===== src/rtl/arb_pkg.sv =====
// Shared types and defaults for the two-input stream arbiter.
// Provides the grant FSM state type and default parameter values.
package arb_pkg;

    typedef enum logic [1:0] {
        IDLE = 2'd0,
        G0   = 2'd1,
        G1   = 2'd2
    } arb_state_t;

    localparam int WIDTH_DEFAULT = 8;
    localparam int BURST_DEFAULT = 4;

endpackage


===== src/rtl/mux.sv =====
// Two-way word multiplexer feeding the arbiter output register.
// Ports: sel picks in1 when high, in0 when low; dout is the chosen word.
module mux #(
    parameter int WIDTH = 8
) (
    input  logic             sel,
    input  logic [WIDTH-1:0] in0,
    input  logic [WIDTH-1:0] in1,
    output logic [WIDTH-1:0] dout
);

    assign dout = sel ? in1 : in0;

endmodule


===== src/rtl/stream_arb_2to1.sv =====
// Round-robin 2:1 stream arbiter with burst-limited grants and a
// single-entry registered output stage.
// Ports: clk/rst (async active-high), in0_*/in1_* valid/ready producers,
// sel (current grant index), out_* valid/ready consumer side.
module stream_arb_2to1
    import arb_pkg::*;
#(
    parameter int WIDTH = WIDTH_DEFAULT,
    parameter int BURST = BURST_DEFAULT
) (
    input  logic             clk,
    input  logic             rst,
    input  logic             in0_valid,
    input  logic [WIDTH-1:0] in0_data,
    output logic             in0_ready,
    input  logic             in1_valid,
    input  logic [WIDTH-1:0] in1_data,
    output logic             in1_ready,
    output logic             sel,
    output logic             out_valid,
    output logic [WIDTH-1:0] out_data,
    input  logic             out_ready
);

    localparam int CW = $clog2(BURST + 1);
    typedef logic [CW-1:0] cnt_t;
    localparam cnt_t BURST_C = cnt_t'(BURST);
    localparam cnt_t ONE_C   = cnt_t'(1);

    arb_state_t       state_q, state_d;
    logic             sel_q, sel_d;
    logic             last_q, last_d;
    cnt_t             beat_q, beat_d;
    logic             out_valid_q, out_valid_d;
    logic [WIDTH-1:0] out_data_q, out_data_d;
    logic [WIDTH-1:0] mux_out;

    logic out_free;
    logic xfer;
    logic own_valid;
    logic oth_valid;
    logic release_g;

    mux #(.WIDTH(WIDTH)) u_mux (
        .sel  (sel_q),
        .in0  (in0_data),
        .in1  (in1_data),
        .dout (mux_out)
    );

    assign out_free  = !out_valid_q || out_ready;
    assign in0_ready = (state_q == G0) && out_free;
    assign in1_ready = (state_q == G1) && out_free;
    assign xfer      = (in0_valid && in0_ready) || (in1_valid && in1_ready);

    // Valid of the source holding the grant and of the other one.
    assign own_valid = (state_q == G1) ? in1_valid : in0_valid;
    assign oth_valid = (state_q == G1) ? in0_valid : in1_valid;

    // A grant ends on the burst-closing beat, or as soon as its owner
    // goes quiet (even under stall, since no beat is owed then).
    assign release_g = (xfer && (beat_q + ONE_C == BURST_C)) || !own_valid;

    always_comb begin
        state_d = state_q;
        last_d  = last_q;
        beat_d  = beat_q;
        unique case (state_q)
            IDLE: begin
                if (in0_valid && in1_valid) begin
                    state_d = last_q ? G0 : G1;
                end else if (in0_valid) begin
                    state_d = G0;
                end else if (in1_valid) begin
                    state_d = G1;
                end
            end
            G0, G1: begin
                if (release_g) begin
                    last_d = (state_q == G1);
                    beat_d = '0;
                    if (oth_valid) begin
                        state_d = (state_q == G1) ? G0 : G1;
                    end else if (!own_valid) begin
                        state_d = IDLE;
                    end
                end else if (xfer) begin
                    beat_d = beat_q + ONE_C;
                end
            end
            default: state_d = IDLE;
        endcase
        sel_d = (state_d == G1);
    end

    always_comb begin
        out_valid_d = out_valid_q;
        out_data_d  = out_data_q;
        if (xfer) begin
            out_valid_d = 1'b1;
            out_data_d  = mux_out;
        end else if (out_ready) begin
            out_valid_d = 1'b0;
        end
    end

    always_ff @(posedge clk or posedge rst) begin
        if (rst) begin
            state_q     <= IDLE;
            sel_q       <= 1'b0;
            last_q      <= 1'b1;
            beat_q      <= '0;
            out_valid_q <= 1'b0;
            out_data_q  <= '0;
        end else begin
            state_q     <= state_d;
            sel_q       <= sel_d;
            last_q      <= last_d;
            beat_q      <= beat_d;
            out_valid_q <= out_valid_d;
            out_data_q  <= out_data_d;
        end
    end

    assign sel       = sel_q;
    assign out_valid = out_valid_q;
    assign out_data  = out_data_q;

endmodule

===== config.mk =====
export PLATFORM = ihp-sg13g2
export DESIGN_NAME = stream_arb_2to1
export DESIGN_NICKNAME = d
export VERILOG_FILES = /design/src/rtl/arb_pkg.sv /design/src/rtl/mux.sv /design/src/rtl/stream_arb_2to1.sv
export SDC_FILE = /design/constraint.sdc
export NUM_CORES = 1
export LEC_CHECK = 0
export BUFFER_PORTS_ARGS = -buffer_cell sg13g2_buf_2
export CORE_AREA = 18 18 81 84
export CTS_BUF_LIST = sg13g2_buf_2 sg13g2_buf_4 sg13g2_buf_8
export DETAILED_ROUTE_END_ITERATION = 10
export DIE_AREA = 0 0 99 102
export PLACE_DENSITY = 0.7
export SLEW_MARGIN = 20
export SYNTH_ARGS = -nofsm -noshare
export SYNTH_HDL_FRONTEND = slang
export SYNTH_SLANG_ARGS = --single-unit

===== constraint.sdc =====
create_clock -name clk -period 1.41 [get_ports clk]
set_input_delay 0.2115 -clock clk [delete_from_list [all_inputs] [get_ports clk]]
set_output_delay 0.2115 -clock clk [all_outputs]
set_load 0.01 [all_outputs]

==> results of run 1 <==
synth_stat cells (2+ instances only):
cell type,n,area share [%]
a21o_1,4,3.5
a21oi_1,2,1.2
a221oi_1,2,2.0
a22oi_1,3,2.2
dfrbpq_1,15,51
inv_1,6,2.2
mux2_1,18,22
nand2_1,2,1.0
nand3b_1,2,1.7
nor2b_1,3,1.9
nor2b_2,3,2.6
nor3_1,3,1.9
o21ai_1,2,1.2
cell families after synthesis:
group                  Yosys count  synth area share [%]
muxes                           18                  22.5
and+or+nand+nor                 17                  12.4
AOI/OAI and AO/OA               13                  10.2
buffers and inverters            8                  4.37
DFF                             15                  50.6
power by group:
part	switching (W)	internal, W	total (W)
registers	0.0000621	0.000804	0.000866
clock network	0.0000947	0.0000722	0.000167
logic	0.000186	0.000257	0.000442
worst min-delay path by stage:
stage / start / end / slack (ns) / depth (start not counted)
2_1_floorplan: beat_q[2]$_DFFE_PP0P_ / beat_q[2]$_DFFE_PP0P_ / 0.27 / 1
3_3_place_gp: beat_q[2]$_DFFE_PP0P_ / beat_q[2]$_DFFE_PP0P_ / 0.28 / 1
3_5_place_dp: beat_q[2]$_DFFE_PP0P_ / beat_q[2]$_DFFE_PP0P_ / 0.29 / 1
4_1_cts: in1_valid / sel$_DFF_PP0_ / 0.23 / 3
5_1_grt: in1_valid / sel$_DFF_PP0_ / 0.22 / 3
6_report: in1_valid / sel$_DFF_PP0_ / 0.23 / 3
worst register-to-register path, delay by kind of cell (launching register included):
family / cells / stage delay, ns
compound gates: 1 / 0.14
buf+inv: 1 / 0.22
flops: 1 / 0.24
mux: 1 / 0.21
simple gates: 2 / 0.26
cell type report:
class	instances	area [um2]
clock buffer	5	45.4
clock inverter	1	5.44
multi-input combinational	48	655
fill	255	2220
sequential	15	735
inverter	6	32.7
timing repair buffer	36	321
routing by layer:
layer | track usage, % | wire (um)
Metal5 | 0 | 0
Metal4 | 0 | 33
Metal3 | 7.02 | 1350
Metal2 | 9.40 | 1380
flip-flops by register name (all words and copies together) (netlist names):
register,cells
last_q,1
sel,1
beat_q,3
out_valid,1
state_q,1
out_data,8
metrics by stage:
stage	hold WS, ns	setup slack [ns]	cell area, um2	std cells	power, W
after detailed placement	0.287	0.223	1740	105	0.00132
after global routing	0.220	0.110	1790	111	0.00156
final	0.227	0.232	1790	111	0.00148
after CTS	0.227	0.209	1790	111	0.00149
after floorplan	0.266	0.349	1450	71	0.00115
after global placement	0.280	0.297	1740	105	0.00131
==> out/metrics.yaml, run 1 <==
route:
  viasPerCell: 5.87
  drc: 0
  drt_pre_antenna_iters: 4
  first_iter_violations: 34
  vias: 652
  ant_nets: 0
  postRouteWirelength_um: 2760
  post_drt_wl_per_cell_um: 24.9
cts:
  path_clk_slew_ns: 0.05
  clk_latency_ns: 0.18
  cts_tree: "built"
  cts_buffers: 5
  cts_htree_levels: 2
  clkSinkCount: 15
  cts-resized-gates: 0
  cts_root_buf: "buf_2"
  clockBufferDepth: 2
  cts_hold_buf: 0
  cts_setup_buffers: 0
pwr:
  p_leak_nw: 144
  peakVddDrop_mv: 5.51
  powerDensity_mw_per_mm2: 822
setup_path:
  path_cells: "nor2b_2 > a22oi_1 > nor2_2 > buf_1 > mux2_1"
  r2r_cells: 5
  cp.required_ns: 1.47
  cp_slowest_stage_delay_ns: 0.24
  critPathCaptureType: "flop"
  arrival_ns: 1.24
  slowest_stage: "dfrbpq_1"
  critical_path_buf_inv_count: 1
  r2r_start: "sel$_DFF_PP0_"
  r2r_setup_slack_ns: 0.23
  r2r-end: "out_data[5]$_DFFE_PP0P_"
  endpoint: "out_data[5]$_DFFE_PP0P_"
  crit_start: "sel$_DFF_PP0_"
  critical-path-top-delay-family: "simple AND/OR/NAND/NOR gates"
  criticalPathCategory: "flop to flop"
  crit_cells: 5
  crit_path_start_kind: "flop"
  crit_fanout: 8
logic_synthesis:
  ys_seq_area_share_pct: 50.6
  ys_ff_latch: 15
  synth_cell_types: 19
  syn_avg_cell_area_um2: 20.5
  synthCells: 71
  synthFlopType: "dfrbpq_1"
  syn_nets: 92
  synth_warnings: 1
  synth.cell_area_mm2: 0.00145
floorplan:
  fp.dieW_um: 99
  taps: 0
  start_util_pct: 36.2
  die_h_um: 102
  core_mm2: 0.00401
  dieArea_mm2: 0.0101
  placement_rows: 17
  io_pins: 33
placed_design:
  io_buffers: 32
  globalplace.congestion: 0.514
  place_hpwl_um: 2270
layout:
  final_common_cell: "buf_2"
  mostFrequentLayoutCells: "buf_2 (38), mux2_1 (18), dfrbpq_1 (15)"
  final_util_pct: 44.8
  drive_gt1_share_pct: 37.8
  final_nets: 133
  antenna_cells: 0
  syn2layout_area_growth_pct: 23.5
job:
  maxCapViolations: 0
timing:
  finalCritPeriodShare_pct: 83.5
  rsz0062_at_grt: "false"
  drv_fanout: 0
  finalMaxSlewViolations: 0
  final.min_clock_period_ns: 1.18
  tns_ns: 0
  slew_headroom_pct: 91.1
  finalSetupViolations: 0
  max_slew.worst_pin.slew_ns: 0.222
  fin_worst_skew_ns: 0.0108
  finalHoldViolations: 0
  max_freq_mhz: 849
global_route:
  first_global_vias: 698
  grt_max_degree: 9
  grt_pass1_wl_um: 4410
  antenna_found_initial: 0
  grtUsageTotal_pct: 4.06
  overflow: 0
min_path:
  hold_class: "primary input to flop"
status:
  status: "complete, no violations"
Power figures use the tool's default switching activity.
==> inputs of run 2 (changes only) <==
Settings changed: PLACE_DENSITY 0.7 to 0.72.
Clock period 1.41 ns to 1.05 ns, I/O delays scaled along.
==> out/metrics.yaml, run 2 (synthesis results as in run 1) <==
cts:
  path_clk_slew_ns: 0.05  # about the same
  cts_buffers: 5  # unchanged
  cts_tree: "built"
  clk_latency_ns: 0.19  # about the same
  cts_htree_levels: 2  # unchanged
  clkSinkCount: 15  # unchanged
  clockBufferDepth: 2  # unchanged
  cts_root_buf: "buf_2"
global_route:
  grt_max_degree: 9  # unchanged
  first_global_vias: 688  # -1.4%
  antenna_found_initial: 0  # unchanged
  grtUsageTotal_pct: 4.19  # +0.14 points
  overflow: 0  # unchanged
  grt_pass1_wl_um: 4410  # unchanged
pwr:
  power_frac_clock_pct: 12.9  # +1.6 points
  combPwrFrac_pct: 30.5  # +0.5 points
  p_leak_nw: 144  # -0.28%
  seqPwrFrac_pct: 56.6  # -2.1 points
  p_int_w: 0.00159  # +40%
  powerDensity_mw_per_mm2: 1100  # +33%
  switching_share_pct: 23.2  # -0.065 points
  peakVddDrop_mv: 4.05  # -27%
  p_switching_w: 0.000479  # +40%
timing:
  slew_headroom_pct: 92.2  # +1.1 points
  fin_worst_skew_ns: 0.0146  # +0.00382 ns
  drv_fanout: 0  # unchanged
  finalCritPeriodShare_pct: 93.8
  holdWs_ns: 0.164  # -0.0632 ns
  max_slew.worst_pin.slew_ns: 0.195  # -0.0271 ns
  finalHoldViolations: 0  # unchanged
  final.min_clock_period_ns: 0.985
  tns_ns: 0  # unchanged
  finalSetupViolations: 0  # unchanged
  finalMaxSlewViolations: 0  # unchanged
  max_freq_mhz: 1020
layout:
  mostFrequentLayoutCells: "buf_2 (41), mux2_1 (18), dfrbpq_1 (13)"
  drive_gt1_share_pct: 40.0  # +2.2 points
  stdcell_area_mm2: 0.00189  # +5.1%
  largest_reg_flops: 8  # unchanged
  final_nets: 140  # +5.3%
  final_common_cell: "buf_2"
  seqCellArea_um2: 738  # +0.49%
  fill_cells: 244  # -4.3%
  syn2layout_area_growth_pct: 29.7
  antenna_cells: 0  # unchanged
  multi_input_area_um2: 655  # unchanged
placed_design:
  place_hpwl_um: 2350  # +3.6%
  io_buffers: 32  # unchanged
  placed_area_mm2: 0.00178  # +2.3%
  globalplace.congestion: 0.470  # -8.5%
setup_path:
  criticalPathCategory: "flop to output port"
  cp_slowest_stage_delay_ns: 0.22  # -0.02 ns
  path_cells: "nor2b_2 > buf_2 > nor2b_1 > buf_2"
  crit_fanout: 6  # -2
  critPathCaptureType: "output port"
  crit_path_start_kind: "flop"
  slowest_stage: "dfrbpq_2"
  cp.required_ns: 0.89  # -0.58 ns
  crit_top_cell: "buf_2"
  arrival_ns: 0.83  # -0.41 ns
status:
  status: "complete, no violations"
route:
  viasPerCell: 5.48  # -6.8%
  postRouteWirelength_um: 2910  # +5.5%
  drt_pre_antenna_iters: 4  # unchanged
  drc: 0  # unchanged
  vias: 657  # +0.77%
  first_iter_violations: 39  # +15%
  post_drt_wl_per_cell_um: 24.3  # -2.4%
  ant_nets: 0  # unchanged
floorplan:
  taps: 0  # unchanged
  start_util_pct: 36.2  # unchanged
  fp.dieW_um: 99  # unchanged
  dieArea_mm2: 0.0101  # unchanged
  die_h_um: 102  # unchanged
  placement_rows: 17  # unchanged
  io_pins: 33  # unchanged
  core_mm2: 0.00401  # unchanged
job:
  maxCapViolations: 0  # unchanged
min_path:
  hold_class: "primary input to flop"
-- run 2: cell count changes in the layout (fill, tap and decap cells not counted), sizes merged --
cell and delta:
buf +9
-- run 2: repair_timing --
action,CTS,global route
hold buffers,0,0
setup endpoints to repair,0,6
setup buffers,0,4
endpoints found under the hold margin,0,0
gates resized for setup,0,2
-- run 2: through the flow --
stage	instances	power [W]	utilization [%]	worst slack, ns
floorplan	71	0.00155	-	0.0121
global placement	108	0.00179	44.5	0.0650
detailed placement	108	0.00180	44.5	0.0643
CTS	116	0.00207	46.2	0.0124
global route	120	0.00218	47.0	-0.0217
finish	120	0.00207	47.0	0.0654
-- run 2: layout make-up --
class	instances	share of cell area [%]
flip-flops and latches	15	39.2
clock buffers	7	3.37
inverters	6	1.73
clock inverters	1	0.289
multi-input cells	48	34.7
repair buffers	43	20.7
-- run 2: worst max-delay path: cells and delay by family, from the launching register on --
kind                   cells  cell delay, ns
AND/OR/NAND/NOR            2            0.23
buffers and inverters      2            0.20
flip-flops                 1            0.22
-- run 2: path summary, 6_finish.rpt --
path / startpoint / to / slack, ns / cells after the start
max: sel$_DFF_PP0_ / in1_ready / 0.07 / 4
min: in0_valid / sel$_DFF_PP0_ / 0.16 / 2
max in group asynchronous: rst / out_data[7]$_DFFE_PP0P_ / 0.58 / 3
max reg2reg: sel$_DFF_PP0_ / out_data[5]$_DFFE_PP0P_ / 0.07 / 4
min reg2reg: beat_q[2]$_DFFE_PP0P_ / beat_q[2]$_DFFE_PP0P_ / 0.30 / 1
min in group asynchronous: rst / out_data[2]$_DFFE_PP0P_ / 0.26 / 2
-- run 2: power by group through the flow --
stage	Clock [W]	Sequential, W	Combinational [W]
2_1_floorplan	0	0.00119	0.000356
3_3_place_gp	0	0.00118	0.000608
3_5_place_dp	0	0.00119	0.000617
4_1_cts	0.000276	0.00118	0.000620
5_1_grt	0.000300	0.00119	0.000689
6_report	0.000266	0.00117	0.000630
-- run 2: routing by layer --
metal	vias up	wire [um]	global-route usage [%]
Metal1	363	-	-
Metal2	280	1330	9.26
Metal3	14	1510	7.62
Metal4	0	68	0
Metal5	-	0	0
==> inputs of run 3 (changes only) <==
Settings changed: CAP_MARGIN from default to 20, PLACE_DENSITY 0.72 to 0.7.
Clock period 1.05 ns to 1.2 ns, I/O delays scaled along.
==> out/metrics.yaml, run 3 (synthesis results as in run 1) <==
status:
  status: "complete, no violations"
placed_design:
  globalplace.congestion: 0.514  # +9.3%
  io_buffers: 32  # unchanged
  place_hpwl_um: 2270  # -3.4%
  post-place-ws_ns: 0.139  # +0.0752 ns
timing:
  finalSetupViolations: 0  # unchanged
  final.min_clock_period_ns: 1.08
  max_slew.worst_pin.slew_ns: 0.212  # +0.0173 ns
  finalCritPeriodShare_pct: 90.1
  fin_worst_skew_ns: 0.00706  # -0.00756 ns
  rsz0062_at_grt: "false"
  worst_slack_ns: 0.119  # +0.0533 ns
  max_freq_mhz: 925
  drv_fanout: 0  # unchanged
  finalHoldViolations: 0  # unchanged
  holdWs_ns: 0.184  # +0.0198 ns
  tns_ns: 0  # unchanged
  finalMaxSlewViolations: 0  # unchanged
  slew_headroom_pct: 91.5  # -0.69 points
layout:
  drive_gt1_share_pct: 38.7  # -1.3 points
  mostFrequentLayoutCells: "buf_2 (38), mux2_1 (18), dfrbpq_1 (15)"
  final_nets: 133  # -5.0%
  syn2layout_area_growth_pct: 24.0
  final_util_pct: 44.9  # -2.1 points
  multi_input_area_um2: 655  # unchanged
  largest_reg_flops: 8  # unchanged
  antenna_cells: 0  # unchanged
  seqCellArea_um2: 735  # -0.49%
  fill_cells: 241  # -1.2%
  final_common_cell: "buf_2"
floorplan:
  core_mm2: 0.00401  # unchanged
  dieArea_mm2: 0.0101  # unchanged
  placement_rows: 17  # unchanged
  die_h_um: 102  # unchanged
  start_util_pct: 36.2  # unchanged
  fp.dieW_um: 99  # unchanged
  io_pins: 33  # unchanged
  taps: 0  # unchanged
global_route:
  grt_pass1_wl_um: 4410  # +0.16%
  grt_max_degree: 9  # unchanged
  first_global_vias: 694  # +0.87%
  grtUsageTotal_pct: 4.21  # +0.021 points
  overflow: 0  # unchanged
  antenna_found_initial: 0  # unchanged
min_path:
  worstHoldPathCells: 3  # +1
  hold_class: "primary input to flop"
pwr:
  powerDensity_mw_per_mm2: 962  # -12%
  peakVddDrop_mv: 4.05  # about the same
  p_leak_nw: 149  # +3.5%
  fin_total_pwr_w: 0.00173  # -16%
cts:
  cts_htree_levels: 2  # unchanged
  cts-resized-gates: 0  # unchanged
  clockBufferDepth: 2  # unchanged
  cts_setup_buffers: 0  # unchanged
  cts_root_buf: "buf_2"
  path_clk_slew_ns: 0.05  # about the same
  cts_tree: "built"
  clkSinkCount: 15  # unchanged
  cts_buffers: 5  # unchanged
  cts_hold_buf: 0  # unchanged
  clk_latency_ns: 0.18  # about the same
route:
  wl_metal4_um: 38  # -44%
  postRouteWirelength_um: 2810  # -3.4%
  viasPerCell: 5.85  # +6.8%
  post_drt_wl_per_cell_um: 25.4  # +4.4%
  wl_metal3_um: 1350  # -11%
  ant_nets: 0  # unchanged
  drt_pre_antenna_iters: 4  # unchanged
  vias: 649  # -1.2%
  drt-metal2-wl_um: 1420  # +6.4%
  first_iter_violations: 31  # -21%
  drc: 0  # unchanged
setup_path:
  crit_fanout: 8  # +2
  cp.required_ns: 1.26  # +0.37 ns
  arrival_ns: 1.14  # +0.31 ns
  r2r_cells: 5  # +1
  criticalPathCategory: "flop to flop"
  crit_path_start_kind: "flop"
  critPathCaptureType: "flop"
job:
  maxCapViolations: 0  # unchanged
## run 3: changes by cell type in the layout (fill, tap and decap cells not counted)
cell | previous run | this run
dfrbpq_2 | 2 | 0
buf_4 | 0 | 1
buf_2 | 41 | 38
buf_1 | 8 | 2
dfrbpq_1 | 13 | 15
buf_8 | 1 | 0
## run 3: layout make-up
| class | instances | area share [%] |
|---|---|---|
| flip-flops and latches | 15 | 40.8 |
| multi-input cells | 48 | 36.4 |
| repair buffers | 36 | 18.2 |
| clock buffers | 5 | 2.52 |
| inverters | 6 | 1.81 |
| clock inverters | 1 | 0.302 |
## run 3: where the power goes
part	internal [W]	total [W]	switching, W
clock	0.0000848	0.000197	0.000112
sequential	0.000945	0.00102	0.0000712
combinational	0.000303	0.000520	0.000217
## run 3: per-layer routing
metal   track usage, %  share of wire, %  vias up
Metal1               -                 -      346
Metal4               0               1.4        4
Metal5               0              0.32        -
Metal3            6.95                48       15
Metal2            10.2                50      284
## run 3: final timing paths
path | slack (ns) | endpoint | start
worst max-delay path | 0.12 | out_data[0]$_DFFE_PP0P_ | sel$_DFF_PP0_
worst min-delay path | 0.18 | sel$_DFF_PP0_ | in1_valid
worst max register to register | 0.12 | out_data[0]$_DFFE_PP0P_ | sel$_DFF_PP0_
worst min register to register | 0.29 | beat_q[2]$_DFFE_PP0P_ | beat_q[2]$_DFFE_PP0P_
max in group asynchronous | 0.65 | sel$_DFF_PP0_ | rst
min in group asynchronous | 0.38 | out_data[4]$_DFFE_PP0P_ | rst
## run 3: stage by stage
step,cell area [um2],std cells
final,1800,111
after global routing,1800,111
after CTS,1800,111
after detailed placement,1750,105
after global placement,1750,105
after floorplan,1450,71
## run 3: critical path, cell delays in order, from the launching register on
cell,delay (ns)
dfrbpq_1,0.23
nor2b_2,0.18
a22oi_1,0.14
nor2_2,0.08
buf_2,0.15
mux2_1,0.18
